`src/rtl/bit_deser.sv`:
```
// Serial-to-parallel word assembler for the 1-bit mux output. It has a one-word
// holding register with a valid/ready handshake and a sticky overrun flag.
module bit_deser #(
  parameter int WIDTH     = 8,
  parameter bit MSB_FIRST = 1'b1
) (
  input  logic                     clk,
  input  logic                     rst_n,
  input  logic                     bit_in,
  input  logic                     bit_vld,
  output logic [WIDTH-1:0]         word_out,
  output logic                     word_vld,
  input  logic                     word_rdy,
  output logic [$clog2(WIDTH)-1:0] bit_cnt,
  output logic                     overrun,
  input  logic                     ovr_clr
);

  localparam int             CW      = $clog2(WIDTH);
  localparam logic [CW-1:0]  LAST    = CW'(WIDTH - 1);
  localparam logic [0:0]     S_EMPTY = 1'b0;
  localparam logic [0:0]     S_FULL  = 1'b1;

  logic [WIDTH-1:0] r_shift;
  logic [CW-1:0]    r_cnt;
  logic [WIDTH-1:0] r_word;
  logic [0:0]       r_state;
  logic             r_ovr;

  logic [WIDTH-1:0] w_shift_nxt;
  logic             w_complete;
  logic             w_handshake;
  logic             w_drop;

  // NOTE: every always_comb output gets a default first so no path can infer a latch.
  always_comb begin
    w_shift_nxt = r_shift;
    if (MSB_FIRST) w_shift_nxt = {r_shift[WIDTH-2:0], bit_in};
    else           w_shift_nxt = {bit_in, r_shift[WIDTH-1:1]};
  end

  assign w_complete  = bit_vld && (r_cnt == LAST);
  assign w_handshake = (r_state == S_FULL) && word_rdy;
  assign w_drop      = w_complete && (r_state == S_FULL) && !w_handshake;

  // NOTE: state registers use non-blocking assignments so all flops update together.
  always_ff @(posedge clk or negedge rst_n) begin
    if (!rst_n) begin
      r_shift <= '0;
      r_cnt   <= '0;
    end else if (bit_vld) begin
      r_shift <= w_shift_nxt;
      r_cnt   <= w_complete ? '0 : r_cnt + CW'(1);
    end
  end

  // A completed word is taken when the register is empty or is being drained
  // on this same edge; otherwise the new word is dropped and word_out is kept.
  always_ff @(posedge clk or negedge rst_n) begin
    if (!rst_n) begin
      r_state <= S_EMPTY;
      r_word  <= '0;
    end else begin
      case (r_state)
        S_EMPTY: begin
          if (w_complete) begin
            r_word  <= w_shift_nxt;
            r_state <= S_FULL;
          end
        end
        S_FULL: begin
          if (w_handshake && w_complete) r_word  <= w_shift_nxt;
          else if (w_handshake)          r_state <= S_EMPTY;
        end
        default: r_state <= S_EMPTY;
      endcase
    end
  end

  // Set wins over clear when both happen on the same edge.
  always_ff @(posedge clk or negedge rst_n) begin
    if (!rst_n)       r_ovr <= 1'b0;
    else if (w_drop)  r_ovr <= 1'b1;
    else if (ovr_clr) r_ovr <= 1'b0;
  end

  assign word_out = r_word;
  assign word_vld = (r_state == S_FULL);
  assign bit_cnt  = r_cnt;
  assign overrun  = r_ovr;

endmodule

```
`config.mk`:
```
export PLATFORM = ihp-sg13g2
export DESIGN_NAME = bit_deser
export DESIGN_NICKNAME = d
export VERILOG_FILES = /design/src/rtl/bit_deser.sv
export SDC_FILE = /design/constraint.sdc
export NUM_CORES = 1
export LEC_CHECK = 0
export BUFFER_PORTS_ARGS = -buffer_cell sg13g2_buf_2
export CAP_MARGIN = 25
export CORE_AREA = 24 24 87 90
export CTS_CLUSTER_SIZE = 7
export DETAILED_ROUTE_END_ITERATION = 12
export DIE_AREA = 0 0 111 114
export PLACE_DENSITY = 0.59
export SLEW_MARGIN = 15
export SYNTH_ARGS = -nofsm -noshare
export SYNTH_HDL_FRONTEND = slang
export SYNTH_SLANG_ARGS = --single-unit
```
`constraint.sdc`:
```
create_clock -name clk -period 1.1 [get_ports clk]
set_input_delay 0.11 -clock clk [delete_from_list [all_inputs] [get_ports clk]]
set_output_delay 0.11 -clock clk [all_outputs]
set_load 0.01 [all_outputs]
```
`ihp-sg13g2_excerpts/config.mk`:
```
# From ihp-sg13g2/config.mk (excerpt)
# A value set with ?= is a default, which the design's own settings replace.
export DONT_USE_CELLS += \
sg13g2_lgcp_1 \
sg13g2_sighold \
sg13g2_slgcp_1 \
sg13g2_dfrbp_2
export IO_PLACER_V ?= Metal2
export IO_PLACER_H ?= Metal3
export MIN_ROUTING_LAYER    ?= Metal2
export MAX_ROUTING_LAYER    ?= Metal5
```
`ihp-sg13g2_excerpts/tech.lef`:
```
# From ihp-sg13g2/lef/sg13g2_tech.lef (excerpt)
LAYER Metal2
  TYPE ROUTING ;
  DIRECTION VERTICAL ;
  PITCH 0.48 ;
  WIDTH 0.20 ;
END Metal2
LAYER Metal3
  TYPE ROUTING ;
  DIRECTION HORIZONTAL ;
  PITCH 0.42 ;
  WIDTH 0.20 ;
END Metal3
LAYER Metal4
  TYPE ROUTING ;
  DIRECTION VERTICAL ;
  PITCH 0.48 ;
  WIDTH 0.20 ;
END Metal4
LAYER Metal5
  TYPE ROUTING ;
  DIRECTION HORIZONTAL ;
  PITCH 0.42 ;
  WIDTH 0.20 ;
END Metal5
# From ihp-sg13g2/lef/sg13g2_stdcell.lef (excerpt)
SITE CoreSite
  CLASS CORE ;
  SIZE 0.48 BY 3.78 ;
END CoreSite
```
`ihp-sg13g2_excerpts/setRC.tcl`:
```
# From ihp-sg13g2/setRC.tcl (excerpt)
# Resistance in kohm and capacitance in pF, per um of wire. Final timing uses extracted values instead.
set_layer_rc -layer Metal2 -resistance 2.53519E-03 -capacitance 1.69121E-04
set_layer_rc -layer Metal3 -resistance 1.54329E-03 -capacitance 1.82832E-04
set_layer_rc -layer Metal4 -resistance 6.31424E-04 -capacitance 1.66454E-04
set_layer_rc -layer Metal5 -resistance 6.84051E-04 -capacitance 8.57431E-05
set_wire_rc -signal -resistance 2.07259E-03 -capacitance 1.73072E-04
set_wire_rc -clock -resistance 2.48603E-03 -capacitance 1.44812E-04
```
`ihp-sg13g2_excerpts/cells.lib`:
```
/* Excerpt of the cell library that the flow read, with its values unchanged. It holds, for a
   selection of cell families, the type with the most total area after synthesis of the first run.
   Some cells of the worst setup path after layout of the first run are included. Delay tables are
   given for some arcs of that path, cut to the rows and columns near its slews and loads. Of an
   arc's conditions, only those that set its delay on the path are kept. Further tables are
   examples, with their first few index points only. Everything else is left out. */
/* ihp-sg13g2/lib/sg13g2_stdcell_typ_1p20V_25C.lib */
library (sg13g2_stdcell_typ_1p20V_25C) {
  delay_model : table_lookup;
  capacitive_load_unit (1,pf);
  leakage_power_unit : "1pW";
  time_unit : "1ns";
  voltage_unit : "1V";
  input_threshold_pct_fall : 50;
  input_threshold_pct_rise : 50;
  nom_temperature : 25;
  nom_voltage : 1.2;
  output_threshold_pct_fall : 50;
  output_threshold_pct_rise : 50;
  slew_lower_threshold_pct_fall : 20;
  slew_lower_threshold_pct_rise : 20;
  slew_upper_threshold_pct_fall : 80;
  slew_upper_threshold_pct_rise : 80;
  operating_conditions (sg13g2_stdcell_typ_1p20V_25C) {
    process : 1;
    temperature : 25;
    voltage : 1.2;
  }
  lu_table_template (TIMING_DELAY_7x7ds1) {
    variable_1 : input_net_transition;
    variable_2 : total_output_net_capacitance;
  }
  power_lut_template (passive_POWER_7x1ds1) {
    variable_1 : input_transition_time;
  }
  cell (sg13g2_buf_8) {
    area : 23.5872;
    cell_leakage_power : 692.69;
    pin (X) {
      direction : "output";
      function : "A";
      max_capacitance : 2.4;
      timing () {
        related_pin : "A";
        timing_sense : positive_unate;
        timing_type : combinational;
        cell_rise (TIMING_DELAY_7x7ds1) {
          index_1 ("0.0186, 0.0966");
          index_2 ("0.001, 0.1872");
          values ( \
            "0.0558704, 0.128711", \
            "0.0936785, 0.167695" \
          );
        }
      }
    }
    pin (A) {
      direction : "input";
      capacitance : 0.00856578;
    }
  }
  cell (sg13g2_dfrbpq_1) {
    area : 48.9888;
    cell_leakage_power : 510.516;
    pin (Q) {
      direction : "output";
      function : "IQ";
      max_capacitance : 0.3;
      timing () {
        related_pin : "CLK";
        timing_sense : non_unate;
        timing_type : rising_edge;
        cell_rise (TIMING_DELAY_7x7ds1) {
          index_1 ("0.0186, 0.0966");
          index_2 ("0.001, 0.0234");
          values ( \
            "0.156312, 0.221556", \
            "0.193883, 0.259702" \
          );
        }
      }
    }
    pin (CLK) {
      direction : "input";
      capacitance : 0.00276968;
      internal_power () {
        rise_power (passive_POWER_7x1ds1) {
          index_1 ("0.0186, 0.0966");
          values ( \
            "0.0110468, 0.0106605" \
          );
        }
      }
    }
    pin (D) {
      direction : "input";
      capacitance : 0.00141962;
    }
    pin (RESET_B) {
      direction : "input";
      capacitance : 0.00508666;
    }
    ff (IQ,IQN) {
      clear : "RESET_B'";
      clocked_on : "CLK";
      next_state : "D";
    }
  }
  cell (sg13g2_mux2_1) {
    area : 18.144;
    cell_leakage_power : 246.339;
    pin (X) {
      direction : "output";
      function : "(!S*A0)+(S*A1)";
      max_capacitance : 0.3;
      timing () {
        related_pin : "S";
        timing_sense : negative_unate;
        timing_type : combinational;
        when : "(A0 * !A1)";
        cell_fall (TIMING_DELAY_7x7ds1) {
          index_1 ("0.0186, 0.0966");
          index_2 ("0.001, 0.0234");
          values ( \
            "0.138607, 0.204684", \
            "0.171992, 0.237997" \
          );
        }
      }
    }
    pin (A0) {
      direction : "input";
      capacitance : 0.00278055;
    }
    pin (A1) {
      direction : "input";
      capacitance : 0.00288461;
    }
    pin (S) {
      direction : "input";
      capacitance : 0.00505031;
    }
  }
  cell (sg13g2_nand4_1) {
    area : 10.8864;
    pin (Y) {
      direction : "output";
      function : "!(A*B*C*D)";
      max_capacitance : 0.3;
      timing () {
        related_pin : "A";
        timing_sense : negative_unate;
        timing_type : combinational;
        cell_fall (TIMING_DELAY_7x7ds1) {
          index_1 ("0.0966, 0.174");
          index_2 ("0.001, 0.0234, 0.039");
          values ( \
            "0.0832838, 0.269501, 0.392465", \
            "0.101703, 0.302745, 0.426483" \
          );
        }
      }
    }
    pin (A) {
      direction : "input";
      capacitance : 0.00287103;
    }
    pin (B) {
      direction : "input";
      capacitance : 0.00301034;
    }
    pin (C) {
      direction : "input";
      capacitance : 0.00302907;
    }
    pin (D) {
      direction : "input";
      capacitance : 0.00299934;
    }
  }
  cell (sg13g2_nor2b_2) {
    area : 12.7008;
    pin (Y) {
      direction : "output";
      function : "!(A+!B_N)";
      max_capacitance : 0.6;
      timing () {
        related_pin : "A";
        timing_sense : negative_unate;
        timing_type : combinational;
        cell_rise (TIMING_DELAY_7x7ds1) {
          index_1 ("0.174, 0.3294, 0.6408");
          index_2 ("0.001, 0.0468, 0.078");
          values ( \
            "0.0617032, 0.235822, 0.327424", \
            "0.0761514, 0.293664, 0.394833", \
            "0.0947806, 0.380969, 0.505954" \
          );
        }
      }
    }
    pin (A) {
      direction : "input";
      capacitance : 0.00567165;
    }
    pin (B_N) {
      direction : "input";
      capacitance : 0.00268047;
    }
  }
  cell (sg13g2_xnor2_1) {
    area : 14.5152;
    cell_leakage_power : 194.767;
    pin (Y) {
      direction : "output";
      function : "!(A^B)";
      max_capacitance : 0.3;
    }
    pin (A) {
      direction : "input";
      capacitance : 0.00562179;
    }
    pin (B) {
      direction : "input";
      capacitance : 0.00508831;
    }
  }
}
```
Yosys cells after proc, flatten, opt, wreduce, memory -nomap -nowiden:

Cells that the tools add are included.

* flip-flop bits (word level): 20
* input bits: 6
* output and inout port bits: 13
* logic and storage cells: 28

* $add $sub $neg: 1
* eq/ne operators: 3
* mux-type cells: 10
* bitwise logic cells: 1
* reductions and logical operators: 8

Operator list (count)
* $mux W8: 2
* $pmux W8 S2: 1
* $logic_and A1 B1 Y1: 5
* $mux W1: 5
* $add A3 B1 Y3 const B: 1
* $eq A3 B3 Y1 const B: 1
* $mux W3: 1
* $ne A2 B1 Y1 const B: 1
* $ne A2 B2 Y1 const B: 1
* $pmux W1 S2: 1
* $reduce_and A2 Y1: 1
* $reduce_bool A2 Y1: 1
* $logic_not A1 Y1: 1
* $not A1 Y1: 1

Logic depth before layout (Yosys ltp):

Gate-level depths: netlist of the first run.

* depth in word-level cells: 5
* depth in mapped cells: 4

Least setup slack after synthesis of the first run:

No wires, ideal clock.

* path type: reg-to-reg
* start: register r_cnt[1] (netlist: bit_cnt[1])
* end: register r_word[0] (netlist: word_out[0])
* arrival: 0.731 ns
* data required time: 0.978 ns
* slack: 0.248 ns
* cell stages (with the launch flop): 5
* path buffers: 1
* period minus slack after synthesis: 0.852 ns
* cell sequence: dfrbpq_1 nand4_1 nor2b_2 buf_8 mux2_1

* cells in the longest elaborated chain, start to end: 5
* elaborated cells between the ends (all ways): 6

Ends and longest elaborated chain
* start: declaration: RTL line 25 `logic [CW-1:0] r_cnt;`
* start signal: assignment: RTL line 53 `r_cnt <= w_complete ? '0 : r_cnt + CW'(1);`
* $eq A3 B3 Y1 *: RTL line 42 `assign w_complete = bit_vld && (r_cnt == LAST);`
* $logic_and A1 B1 Y1 *: RTL line 42
* $logic_and A1 B1 Y1: RTL line 72 `if (w_handshake && w_complete) r_word <= w_shift_nxt;`
* $ne A2 B1 Y1 (no source line)
* $reduce_and A2 Y1 (no source line) *
* end signal: assignment: RTL line 67 `r_word <= w_shift_nxt;`
* end signal: assignment: RTL line 72
* end: declaration: RTL line 26 `logic [WIDTH-1:0] r_word;`

Mark *: on every way between the ends. The rest lies on a longest branch, timed or not.
A chain may end at the register's enable or synchronous reset.

Worst setup path in the final report of the first run:

* start: register r_cnt[0] (netlist: bit_cnt[0])
* end: register r_word[5] (netlist: word_out[5])

The elaborated chain is that of the path after synthesis.

Use of the excerpt's cells after synthesis of the first run:

Cells by type
* dfrbpq_1: count 20, area 979.8 um2
* mux2_1: count 15, area 272.2 um2
* xnor2_1: count 2, area 29.0 um2
* buf_8: count 1, area 23.6 um2
* nor2b_2: count 1, area 12.7 um2
* nand4_1: count 1, area 10.9 um2
* types not in the excerpt (6): count 8, area 74.4 um2
* total: count 48, area 1402.5 um2

Slew, load and delay along the final worst setup path of the first run:

Loads are pin plus wire capacitance. Wire resistance can move a delay away from a plain table lookup.

* path type: reg-to-reg
* launch clock arrival: 0.1862 ns

Arcs
* dfrbpq_1: pins CLK->Q, transitions rise->rise, wire delay to the input 0.0000 ns, input slew 0.0561 ns, load 0.0224 pF, cell delay 0.2369 ns, arrival at the output 0.4231 ns
* nand4_1: pins A->Y, transitions rise->fall, wire delay to the input 0.0002 ns, input slew 0.0981 ns, load 0.0137 pF, cell delay 0.1897 ns, arrival at the output 0.6130 ns
* nor2b_2: pins A->Y, transitions fall->rise, wire delay to the input 0.0001 ns, input slew 0.1841 ns, load 0.0097 pF, cell delay 0.0963 ns, arrival at the output 0.7094 ns
* buf_8: pins A->X, transitions rise->rise, wire delay to the input 0.0001 ns, input slew 0.0808 ns, load 0.0555 pF, cell delay 0.1071 ns, arrival at the output 0.8166 ns
* mux2_1: pins S->X, transitions rise->fall, wire delay to the input 0.0011 ns, input slew 0.0416 ns, load 0.0024 pF, cell delay 0.1524 ns, arrival at the output 0.9701 ns

* arrival: 0.9701 ns
* data required time: 1.1731 ns
* slack: 0.2030 ns

==> results of run 1 <==
synth_stat cells, drive strengths merged:
master | instances | area [µm²]
o21ai | 1 | 9.07
mux2 | 15 | 272
nand4 | 1 | 10.9
nand2b | 2 | 18.1
xnor2 | 2 | 29.0
nor2b | 1 | 12.7
nand3 | 1 | 9.07
xor2 | 1 | 14.5
dfrbpq | 20 | 980
nand2 | 2 | 14.5
buf | 2 | 32.7
kinds of logic after synthesis:
logic type	Yosys count	synth area share, %
AO/OA/AOI/OAI	1	0.647
XOR/XNOR	3	3.10
buffers and inverters	2	2.33
flip-flops	20	69.9
multiplexers	15	19.4
AND/OR/NAND/NOR	7	4.66
power by group through the flow:
stage | logic [µW] | clock network [µW] | registers (µW)
4_1_cts | 446 | 244 | 1460
3_5_place_dp | 447 | 0 | 1480
5_1_grt | 497 | 272 | 1490
3_3_place_gp | 443 | 0 | 1480
2_1_floorplan | 209 | 0 | 1500
6_report | 441 | 234 | 1450
worst max-delay path, stage by stage (launching register included):
cell	delay, ps
dfrbpq_1	240
nand4_1	190
nor2b_2	100
buf_8	110
mux2_1	150
sequential cells by signal (all words and copies together) (netlist names):
signal	count
word_out	8
overrun	1
r_shift	7
bit_cnt	3
word_vld	1
metrics by stage:
| step | power (µW) | util (%) |
|---|---|---|
| floorplan | 1710 | - |
| global placement | 1920 | 40.9 |
| detailed placement | 1930 | 40.9 |
| CTS | 2150 | 42.1 |
| global route | 2260 | 42.7 |
| finish | 2130 | 42.7 |
placed cells by master, fill, tap and decap left out, drive strengths merged:
| cell type | instances |
|---|---|
| buf | 27 |
| dfrbpq | 20 |
| mux2 | 15 |
| nand2b | 2 |
| nand2 | 2 |
| xnor2 | 2 |
| nand4 | 1 |
| nor2b | 1 |
| nand3 | 1 |
| o21ai | 1 |
| xor2 | 1 |
routing by layer:
metal / part of all wire (%) / GRT usage (%) / vias up
Metal4: 0 / 0 / 0
Metal1: - / - / 233
Metal2: 53 / 6.59 / 181
Metal3: 47 / 4.32 / 0
Metal5: 0 / 0 / -
final cells by class:
| type | count | area [µm²] |
|---|---|---|
| fillers | 233 | 2180 |
| flip-flops and latches | 20 | 980 |
| multi-input cells | 26 | 390 |
| repair buffers | 22 | 209 |
| clock buffers | 5 | 45.4 |
how the worst max path moves through the flow:
stage | end
final | word_out[5]$_DFFE_PN0P_
after global routing | word_out[2]$_DFFE_PN0P_
after CTS | word_out[4]$_DFFE_PN0P_
after detailed placement | word_out[2]$_DFFE_PN0P_
after global placement | word_out[1]$_DFFE_PN0P_
after floorplan | word_out[0]$_DFFE_PN0P_
==> results.cfg, run 1 <==
[outcome]
outcome = complete, no violations

[cts]
postCtsSetupRepairBufs = 0
cts_root_buf = buf_2
hold_buffers = 0
cts_resized = 0
insertion_delay_ps = 190
cts.sinks = 20
cts_max_path_buffers = 2
htreeDepth = 2
cts_made_buffers = 5
clkTransAtPathRegs_ps = 60
cts_tree = done

[timing]
setup_viol = 0
period_share_pct = 81.5
grt_setup_unrepaired = no
slew_headroom_pct = 91.0
skew_ps = 3.72
worst_pin_slew_ps = 225
hold_viol = 0
fmax_ghz = 1.11
finalWorstSetupSlack_ps = 203
drv_fanout = 0
tns_ps = 0
timing.hold.ws_ps = 103
fin_crit_ps = 897
drv_slew = 0

[floorplan]
dieArea_um2 = 12700
tap_cells = 0
start_util_pct = 36.9
die_h_um = 114
die_x_um = 111
core_area_um2 = 3800
std_cell_rows = 16
pin_count = 19

[grt]
grt_max_degree = 9
overflow = 0
grt_pass1_wl_um = 3310
grt_usage_pct = 2.65
antenna_found_initial = 0
grt_pass1_vias = 505

[placement]
dp_slack_ps = 68.4
hpwl_um = 1620
placed_cell_area_um2 = 1550
routabilityCongestion = 0.492
port_buffers = 18
place_inst = 67

[detailed_routing]
wl_um = 2080
drt-pass1-iter-count = 2
wl_per_cell_um = 28.5
vias = 414
drc = 0
drt_iter0_markers = 32
routed-wl-metal4_um = 0
wl_metal2_um = 1100
vias_per_cell = 5.67
metal3_wirelength_um = 983
postRouteAntennaNets = 0

[worst_setup_path]
cp.arrival_ps = 970
timing.rr.end = word_out[5]$_DFFE_PN0P_
r2r-start = bit_cnt[0]$_DFFE_PN0P_
crit_path_max_fanout = 8
crit_type = register to register
cp-start-kind = register
crit_path_end_kind = register
cp.required_ps = 1170
reg2regPathDepth = 4
cp-startpoint = bit_cnt[0]$_DFFE_PN0P_
r2r_slack_ps = 200

[yosys]
synth_seq_cells = 20
netlist_area_um2 = 1400
syn_avg_cell_area_um2 = 29.2
syn_nets = 54
synthCells = 48
yosysSeqAreaShare_pct = 69.9
synth-warning-count = 1
synth_cell_type_count = 12

[min_path]
whs_path_depth = 3
holdCritStartpoint = ovr_clr
min_path_type = primary input to register
hold_end = overrun$_DFFE_PN0P_

[pwr]
switching_share_pct = 19.5
pwr-share-comb_pct = 20.7
p_switching_uw = 416
p_int_uw = 1710
powerDensity_nw_per_um2 = 1310
p_seq_share_pct = 68.3
power_leakage_uw = 0.144
ir_drop_uv = 7090
clkPwrFrac_pct = 11.0

[layout]
drive_gt1_share_pct = 34.2
area_growth_pct = 15.8
antennaDiodeCount = 0
final_cells = 73
finalInstanceArea_um2 = 1620
nNetsFinal = 81

[run]
maxCapViolCount = 0
Note: power is estimated with default switching activity, not from simulation.
==> inputs of run 2 (changes only) <==
--- a/config.mk
+++ b/config.mk
@@ -11,7 +11,7 @@
 export CTS_CLUSTER_SIZE = 7
 export DETAILED_ROUTE_END_ITERATION = 12
 export DIE_AREA = 0 0 111 114
-export PLACE_DENSITY = 0.59
+export PLACE_DENSITY = 0.61
 export SLEW_MARGIN = 15
 export SYNTH_ARGS = -nofsm -noshare
 export SYNTH_HDL_FRONTEND = slang
==> constraint.sdc (replaced) <==
create_clock -name clk -period 0.8 [get_ports clk]
set_input_delay 0.08 -clock clk [delete_from_list [all_inputs] [get_ports clk]]
set_output_delay 0.08 -clock clk [all_outputs]
set_load 0.01 [all_outputs]
==> run 2 against run 1 <==
The run now ends with negative setup slack unresolved. Final area up 5.5%. Worst hold slack worse by 23 ps. Critical path depth unchanged. Utilization up 2.3 points. Clock power up 56%. Die area unchanged. Combinational power up 58%. Maximum frequency up 11%. Global-route usage about the same.
==> results.cfg, run 2 (synthesized netlist as in run 1, its figures left out) <==
[placement]
port_buffers = 18
hpwl_um = 1660
place_inst = 74
routabilityCongestion = 0.490

[detailed_routing]
drt-pass1-iter-count = 3
vias_per_cell = 5.08
wl_per_cell_um = 25.5
metal3_wirelength_um = 987
routed-wl-metal4_um = 5
vias = 427
wl_metal2_um = 1150
wl_um = 2150
postRouteAntennaNets = 0
drt_iter0_markers = 5
drc = 0

[min_path]
hold_end = overrun$_DFFE_PN0P_
whs_path_depth = 3
min_path_type = primary input to register
holdCritStartpoint = ovr_clr

[run]
maxCapViolCount = 0

[cts]
cts_max_path_buffers = 2
cts_resized = 0
htreeDepth = 2
clkTransAtPathRegs_ps = 60
cts_root_buf = buf_2
hold_buffers = 0
cts_made_buffers = 5
cts_tree = done
insertion_delay_ps = 180
cts.sinks = 20

[worst_setup_path]
timing.rr.end = word_out[2]$_DFFE_PN0P_
crit_path_max_fanout = 8
r2r-start = bit_cnt[1]$_DFFE_PN0P_
cp-start-kind = register
crit_path_end_kind = register
crit_type = register to register
r2r_slack_ps = -6
cp.required_ps = 870
cp.arrival_ps = 880
reg2regPathDepth = 4

[layout]
largest_register_ffs = 8
layout_commonest_cell = buf_2
antennaDiodeCount = 0
nNetsFinal = 89
final_cells = 84
final_cell_mix = buf_2 (25), dfrbpq_1 (17), mux2_1 (15)
drive_gt1_share_pct = 35.7
area_growth_pct = 22.1

[grt]
metal4_usage_pct = 0
grt_util_metal2_pct = 6.17
antenna_found_initial = 0
grt_usage_pct = 2.67
grt_pass1_vias = 517
grt.busiest_layer = Metal2
grt_pass1_wl_um = 3430
grt_max_degree = 9
overflow = 0
use_metal3_pct = 4.69

[timing]
drv_slew = 0
skew_ps = 4.75
setup_viol = 1
tns_ps = -5.74
hold_viol = 0
fmax_ghz = 1.24
finalWorstSetupSlack_ps = -5.74
worst_pin_slew_ps = 140
period_share_pct = 101
grt_setup_unrepaired = yes
fin_crit_ps = 806
drv_fanout = 0
slew_headroom_pct = 94.4
timing.hold.ws_ps = 80.6

[floorplan]
die_h_um = 114
std_cell_rows = 16
tap_cells = 0
core_area_um2 = 3800
dieArea_um2 = 12700
pin_count = 19
start_util_pct = 36.9
die_x_um = 111

[pwr]
power.total_uw = 3050
power_leakage_uw = 0.138
ir_drop_uv = 12800
powerDensity_nw_per_um2 = 1780

[outcome]
outcome = finished with violations
violations = negative setup slack
-- run 2: cell type report --
type	instances	area [µm²]
clock buffer	8	67.1
fill	229	2090
multi-input combinational	26	390
sequential	20	985
timing repair buffer	30	270
-- run 2: per-layer routing --
| metal | part of all wire (%) | vias up |
|---|---|---|
| Metal1 | - | 251 |
| Metal2 | 54 | 174 |
| Metal3 | 46 | 2 |
| Metal4 | 0.23 | 0 |
| Metal5 | 0 | - |
-- run 2: worst max-delay path, stage by stage, from the launching register on --
cell and delay (ps):
dfrbpq_2 190, nand4_1 150, nor2b_2 90, buf_8 100
mux2_1 160
-- run 2: repair_timing --
action	CTS	global route
setup endpoints to repair	6	9
endpoints found under the hold margin	0	0
setup buffers	3	0
-- run 2: stage by stage --
step           util (%)  cell area (µm²)  setup WS (ps)
2_1_floorplan         -             1410          -31.0
3_3_place_gp       42.9             1630           21.4
3_5_place_dp       42.9             1630        -0.0360
4_1_cts            45.2             1720          -12.0
5_1_grt            45.0             1710          -76.2
6_report           45.0             1710          -5.74
-- run 2: worst max-delay path by stage --
| stage | start | end | slack [ps] | cells after the start |
|---|---|---|---|---|
| 2_1_floorplan | bit_cnt[1]$_DFFE_PN0P_ | word_out[0]$_DFFE_PN0P_ | -30 | 4 |
| 4_1_cts | bit_cnt[1]$_DFFE_PN0P_ | word_out[2]$_DFFE_PN0P_ | -10 | 4 |
| 3_5_place_dp | bit_cnt[1]$_DFFE_PN0P_ | word_out[2]$_DFFE_PN0P_ | -0.04 | 4 |
| 5_1_grt | bit_cnt[1]$_DFFE_PN0P_ | word_out[2]$_DFFE_PN0P_ | -80 | 4 |
| 6_report | bit_cnt[1]$_DFFE_PN0P_ | word_out[2]$_DFFE_PN0P_ | -6 | 4 |
| 3_3_place_gp | bit_cnt[1]$_DFFE_PN0P_ | word_out[2]$_DFFE_PN0P_ | 20 | 4 |
-- run 2: power by group --
| group | total [µW] | switching [µW] | internal [µW] |
|---|---|---|---|
| clock network | 366 | 200 | 166 |
| registers | 1990 | 120 | 1870 |
| logic | 696 | 277 | 419 |
